===== src/rtl/muldiv_pkg.sv =====
// muldiv_pkg: shared operation/state encodings and default sizes for muldiv_unit.
package muldiv_pkg;

    localparam int XLEN       = 32;
    localparam int REG_ADDR_W = 5;

    // Low two bits of the op field; bit 2 is the signed flag.
    typedef enum logic [1:0] {
        OP_MUL  = 2'b00,
        OP_MULH = 2'b01,
        OP_DIV  = 2'b10,
        OP_REM  = 2'b11
    } muldiv_op_t;

    typedef enum logic [1:0] {
        ST_IDLE = 2'b00,
        ST_RUN  = 2'b01,
        ST_DONE = 2'b10
    } muldiv_state_t;

    // True for the two operations that use the shift-add datapath.
    function automatic logic is_mul(input muldiv_op_t op);
        return (op == OP_MUL) || (op == OP_MULH);
    endfunction

endpackage


===== src/rtl/muldiv_unit.sv =====
// muldiv_unit: iterative multiply/divide unit for arfcpu.
// It computes one result bit per cycle, with a fixed latency of XLEN+1 cycles
// from accept to the register-bank write. MUL and MULH use shift-add.
// DIV and REM use restoring division. All four share one 2*XLEN work register.
// Optional build macro: MULDIV_SIGNED_EN. When it is defined, op[2] selects the
// signed variants. When it is undefined, every operation is unsigned.
module muldiv_unit #(
    parameter int XLEN       = muldiv_pkg::XLEN,
    parameter int REG_ADDR_W = muldiv_pkg::REG_ADDR_W
) (
    input  logic                  clk,
    input  logic                  rst_n,
    input  logic                  start,
    input  logic [2:0]            op,
    input  logic [XLEN-1:0]       operand_a,
    input  logic [XLEN-1:0]       operand_b,
    input  logic [REG_ADDR_W-1:0] dest_reg,
    output logic                  busy,
    output logic                  done,
    output logic [REG_ADDR_W-1:0] write_reg,
    output logic [XLEN-1:0]       write_data,
    output logic                  write_enable
);
    import muldiv_pkg::*;

    localparam int CNT_W = $clog2(XLEN);

    muldiv_state_t         state, state_next;
    logic [CNT_W-1:0]      cnt;
    logic [2*XLEN-1:0]     work, work_next;
    logic [XLEN-1:0]       divisor;
    muldiv_op_t            op_q;
    logic [REG_ADDR_W-1:0] dest_q;
    logic                  accept, last_iter;
    logic [XLEN-1:0]       a_mag, b_mag;
    logic [XLEN:0]         add_sum, part_rem, trial;
    logic [XLEN-1:0]       result;

`ifdef MULDIV_SIGNED_EN
    logic              a_neg, b_neg, a_neg_q, b_neg_q;
    logic [2*XLEN-1:0] prod_fix;

    assign a_neg = op[2] & operand_a[XLEN-1];
    assign b_neg = op[2] & operand_b[XLEN-1];
    assign a_mag = a_neg ? -operand_a : operand_a;
    assign b_mag = b_neg ? -operand_b : operand_b;
`else
    assign a_mag = operand_a;
    assign b_mag = operand_b;
`endif

    assign accept       = (state == ST_IDLE) && start;
    assign last_iter    = (state == ST_RUN) && (cnt == '0);
    assign write_enable = done;

    // State register.
    // NOTE: registers update only with non-blocking assignment (<=). Every flop then samples pre-edge values, and the order of the blocks does not matter.
    always_ff @(posedge clk or negedge rst_n) begin
        if (!rst_n) state <= ST_IDLE;
        else        state <= state_next;
    end

    // Next state, busy and the done strobe.
    // NOTE: every output of this block gets a default first. A path that skips an assignment would otherwise infer a latch.
    always_comb begin
        state_next = state;
        busy       = 1'b1;
        done       = 1'b0;
        case (state)
            ST_IDLE: begin
                busy = 1'b0;
                if (start) state_next = ST_RUN;
            end
            ST_RUN:  if (cnt == '0) state_next = ST_DONE;
            ST_DONE: begin
                done       = 1'b1;
                state_next = ST_IDLE;
            end
            default: state_next = ST_IDLE;
        endcase
    end

    // One iteration: a shift-add product step, or one restoring-division step.
    always_comb begin
        add_sum  = {1'b0, work[2*XLEN-1:XLEN]} + (work[0] ? {1'b0, divisor} : '0);
        part_rem = work[2*XLEN-1:XLEN-1];
        trial    = part_rem - {1'b0, divisor};
        if (is_mul(op_q))
            work_next = {add_sum, work[XLEN-1:1]};
        else if (!trial[XLEN])
            work_next = {trial[XLEN-1:0], work[XLEN-2:0], 1'b1};
        else
            work_next = {part_rem[XLEN-1:0], work[XLEN-2:0], 1'b0};
    end

    // Pick the result word from the final work value and fix its sign.
    // A zero divisor keeps the all-ones quotient unchanged.
    always_comb begin
        result = '0;
`ifdef MULDIV_SIGNED_EN
        prod_fix = (a_neg_q ^ b_neg_q) ? -work_next : work_next;
        case (op_q)
            OP_MUL:  result = prod_fix[XLEN-1:0];
            OP_MULH: result = prod_fix[2*XLEN-1:XLEN];
            OP_DIV:  result = ((a_neg_q ^ b_neg_q) && (divisor != '0))
                              ? -work_next[XLEN-1:0] : work_next[XLEN-1:0];
            OP_REM:  result = a_neg_q ? -work_next[2*XLEN-1:XLEN] : work_next[2*XLEN-1:XLEN];
        endcase
`else
        case (op_q)
            OP_MUL, OP_DIV:  result = work_next[XLEN-1:0];
            OP_MULH, OP_REM: result = work_next[2*XLEN-1:XLEN];
        endcase
`endif
    end

    // Capture operands on accept, iterate in RUN, and register the write-back.
    always_ff @(posedge clk or negedge rst_n) begin
        if (!rst_n) begin
            cnt        <= '0;
            work       <= '0;
            divisor    <= '0;
            op_q       <= OP_MUL;
            dest_q     <= '0;
            write_reg  <= '0;
            write_data <= '0;
`ifdef MULDIV_SIGNED_EN
            a_neg_q    <= 1'b0;
            b_neg_q    <= 1'b0;
`endif
        end else if (accept) begin
            cnt     <= CNT_W'(XLEN - 1);
            work    <= {{XLEN{1'b0}}, a_mag};
            divisor <= b_mag;
            op_q    <= muldiv_op_t'(op[1:0]);
            dest_q  <= dest_reg;
`ifdef MULDIV_SIGNED_EN
            a_neg_q <= a_neg;
            b_neg_q <= b_neg;
`endif
        end else if (state == ST_RUN) begin
            work <= work_next;
            if (cnt != '0) cnt <= cnt - CNT_W'(1);
            if (last_iter) begin
                write_data <= result;
                write_reg  <= dest_q;
            end
        end
    end

endmodule


===== config.mk =====
export PLATFORM = ihp-sg13g2
export DESIGN_NAME = muldiv_unit
export DESIGN_NICKNAME = d
export VERILOG_FILES = /design/src/rtl/muldiv_pkg.sv /design/src/rtl/muldiv_unit.sv
export SDC_FILE = /design/constraint.sdc
export NUM_CORES = 1
export LEC_CHECK = 0
export BUFFER_PORTS_ARGS = -buffer_cell sg13g2_buf_4
export CORE_UTILIZATION = 65
export CTS_CLUSTER_DIAMETER = 60
export DETAILED_ROUTE_END_ITERATION = 10
export PLACE_DENSITY = 0.87
export SLEW_MARGIN = 40
export SYNTH_ARGS = -nofsm -noshare
export SYNTH_HDL_FRONTEND = slang
export SYNTH_SLANG_ARGS = --single-unit

===== constraint.sdc =====
create_clock -name clk -period 5.42 [get_ports clk]
set_input_delay 0.271 -clock clk [delete_from_list [all_inputs] [get_ports clk]]
set_output_delay 0.271 -clock clk [all_outputs]
set_load 0.02 [all_outputs]

==> impl_metrics.ini <==
[sta]
tightest_slew_ns = 0.481
fin_skew_ns = 0.0107
fin_tns_setup_ns = 0
rsz0062_at_grt = false
setup_violations = 0
fin_crit_sh = 0.651
maxSlewViolCount = 0
layout_min_cycle_time_ns = 3.53
hold_viol = 0
drv_fanout = 1
worst_slack_ns = 1.89
max_slew_margin = 0.808
max_freq_ghz = 0.283

[final_layout]
fillers = 1497
diodes = 0
fin_cells = 1824
top_regs = work: 64 flops, divisor: 32 flops, write_data: 32 flops
stdcell_area_um2 = 25000
nNetsFinal = 1888
largest_reg_flops = 64
drive_gt1_frac = 0.0992
final_cell_mix = nand2_1 (230), o21ai_1 (205), buf_1 (174)
top_register = work
mostFrequentLayoutCell = nand2_1
area_growth_pct = 11.6

[setup_path]
crit_type = reg2reg
critPathBufInv = 2
crit_family = simple AND/OR/NAND/NOR gates
cp.arrival_ns = 3.76
cp_slowest_cell = o21ai_1
slowest_delay_ns = 0.32
crit_path_end_kind = flip-flop
path_cells = nand2b_1, a221oi_1, nor2_2, o21ai_1, a22oi_1, nand4_1, and3_1, a221oi_1, or2_1, nor3_2, or2_2, buf_1, buf_1, nand2_1, xnor2_1, o21ai_1
cp-start-kind = flip-flop
cp.required_ns = 5.65
crit_path_max_fanout = 7

[route]
via_per_inst = 7.13
drtPass1Iterations = 5
drtIter0Drc = 1171
antenna_left = 0
metal3WireLength_um = 22700
vias = 13000
wl_metal4_um = 6000
wl_metal2_um = 25600
wire_per_inst_um = 29.8
drc = 0
drt_wl_total_um = 54400

[clock_network]
cts-root-buf = buf_8
h-tree-depth = 5
cts_resized = 0
clk_pin_slew_ns = 0.03
clkLatencyLatePin_ns = 0.37
cts_setup_buffers = 0
cts_buffers = 49
tritoncts = done
clock-sinks = 147
cts-hold-fix-buffers = 0
clockBufferDepth = 3

[synth]
yosysWarnings = 1
synthCells = 1671
ys_ff_latch = 147
synth.avg_cell_area_um2 = 13.4
synth-xor-area-share = 0.0838
yosysSeqAreaShare = 0.322
syn_area_um2 = 22400
synth_comb_area_leader = simple AND/OR/NAND/NOR gates
yosys.area_share.simple = 0.228
synthesis.nets = 1746
ys_types = 38
synthMuxAreaShare = 0.0576
ys.flop_type = dfrbpq_1
synth_compound_area_frac = 0.209

[die]
die_w_um = 220
start_util = 0.667
dieArea_um2 = 48600
fp.dieH_um = 220
tap-cell-count = 0
placement_rows = 48
io_pins = 115
core-area_um2 = 33500

[global_route]
antenna_found_initial = 0
grt.overflow.total = 0
grt_start_max_net_pins = 17
grt_pass1_vias = 12200
grt.total_usage = 0.147
grt_pass1_wl_um = 84500

[place]
gp_congestion = 0.540
dpl.cell_count = 1762
port_buffers = 113
pre_cts_ws_ns = 2.09
hpwl_um = 41400
placement.cell_area_um2 = 23400

[outcome]
violations = max-fanout violations
status = finished, violations left

[min_path]
hp-class = in2reg

[run]
cap_violations = 0
## layout make-up
cell class | instances | area [um2] | area share
inverter | 60 | 332 | 0.0133
clock buffer | 49 | 1500 | 0.0603
timing repair buffer | 287 | 2900 | 0.116
clock inverter | 13 | 70.8 | 0.00284
sequential | 147 | 7200 | 0.289
multi-input combinational | 1268 | 12900 | 0.519
## stage by stage
stage	hold WS, ns	util
2_1_floorplan	0.276	-
3_3_place_gp	0.287	0.697
3_5_place_dp	0.293	0.697
4_1_cts	0.0384	0.744
5_1_grt	0.0272	0.744
6_report	0.0574	0.744
## worst reg2reg max path, stage delays in order, from the launching register on
cell      delay [ns]
dfrbpq_1        0.26
nand2b_1        0.14
a221oi_1        0.29
nor2_2          0.11
o21ai_1         0.32
a22oi_1         0.29
nand4_1         0.14
and3_1          0.23
a221oi_1        0.15
or2_1           0.21
nor3_2          0.22
or2_2           0.23
buf_1           0.19
buf_1           0.21
nand2_1         0.10
xnor2_1         0.16
o21ai_1         0.13
## layer usage
| metal | part of all wire | GRT usage | up-vias |
|---|---|---|---|
| Metal5 | 0.0031 | 0 | - |
| Metal4 | 0.11 | 0.0139 | 31 |
| Metal3 | 0.42 | 0.216 | 929 |
| Metal2 | 0.47 | 0.376 | 5930 |
| Metal1 | - | - | 6111 |
## final timing paths
check | startpoint | to | slack [ns] | cells past startpoint
max | divisor[1] | write_data[16] | 1.89 | 16
min | operand_b[11] | divisor[11] | 0.06 | 3
max reg2reg | divisor[1] | write_data[16] | 1.89 | 16
min reg2reg | work[6] | work[6] | 0.30 | 2
max in group asynchronous | rst_n | divisor[16] | 4.00 | 6
min in group asynchronous | rst_n | write_reg[4] | 0.12 | 1
## kinds of logic after synthesis
logic type      Yosys count
simple gates            602
compound gates          466
buf+inv                 256
flops                   147
xor+xnor                129
mux                      71
## cells in the mapped netlist (23+ instances only)
library cell | number | area (um2)
nand2b_1 | 52 | 472
buf_1 | 133 | 965
xnor2_1 | 99 | 1440
o21ai_1 | 205 | 1860
a21o_1 | 35 | 445
a221oi_1 | 27 | 392
nor2_1 | 106 | 769
and2_1 | 23 | 209
a22oi_1 | 86 | 933
buf_2 | 31 | 281
a21oi_1 | 108 | 980
nor3_1 | 27 | 245
xor2_1 | 30 | 435
nand3_1 | 46 | 417
mux2_1 | 71 | 1290
nand2_1 | 230 | 1670
inv_1 | 57 | 310
nor2b_1 | 26 | 236
dfrbpq_1 | 147 | 7200
Power is not shown: default switching activity piles up to over one toggle a cycle in this logic, so the estimate is an artifact.
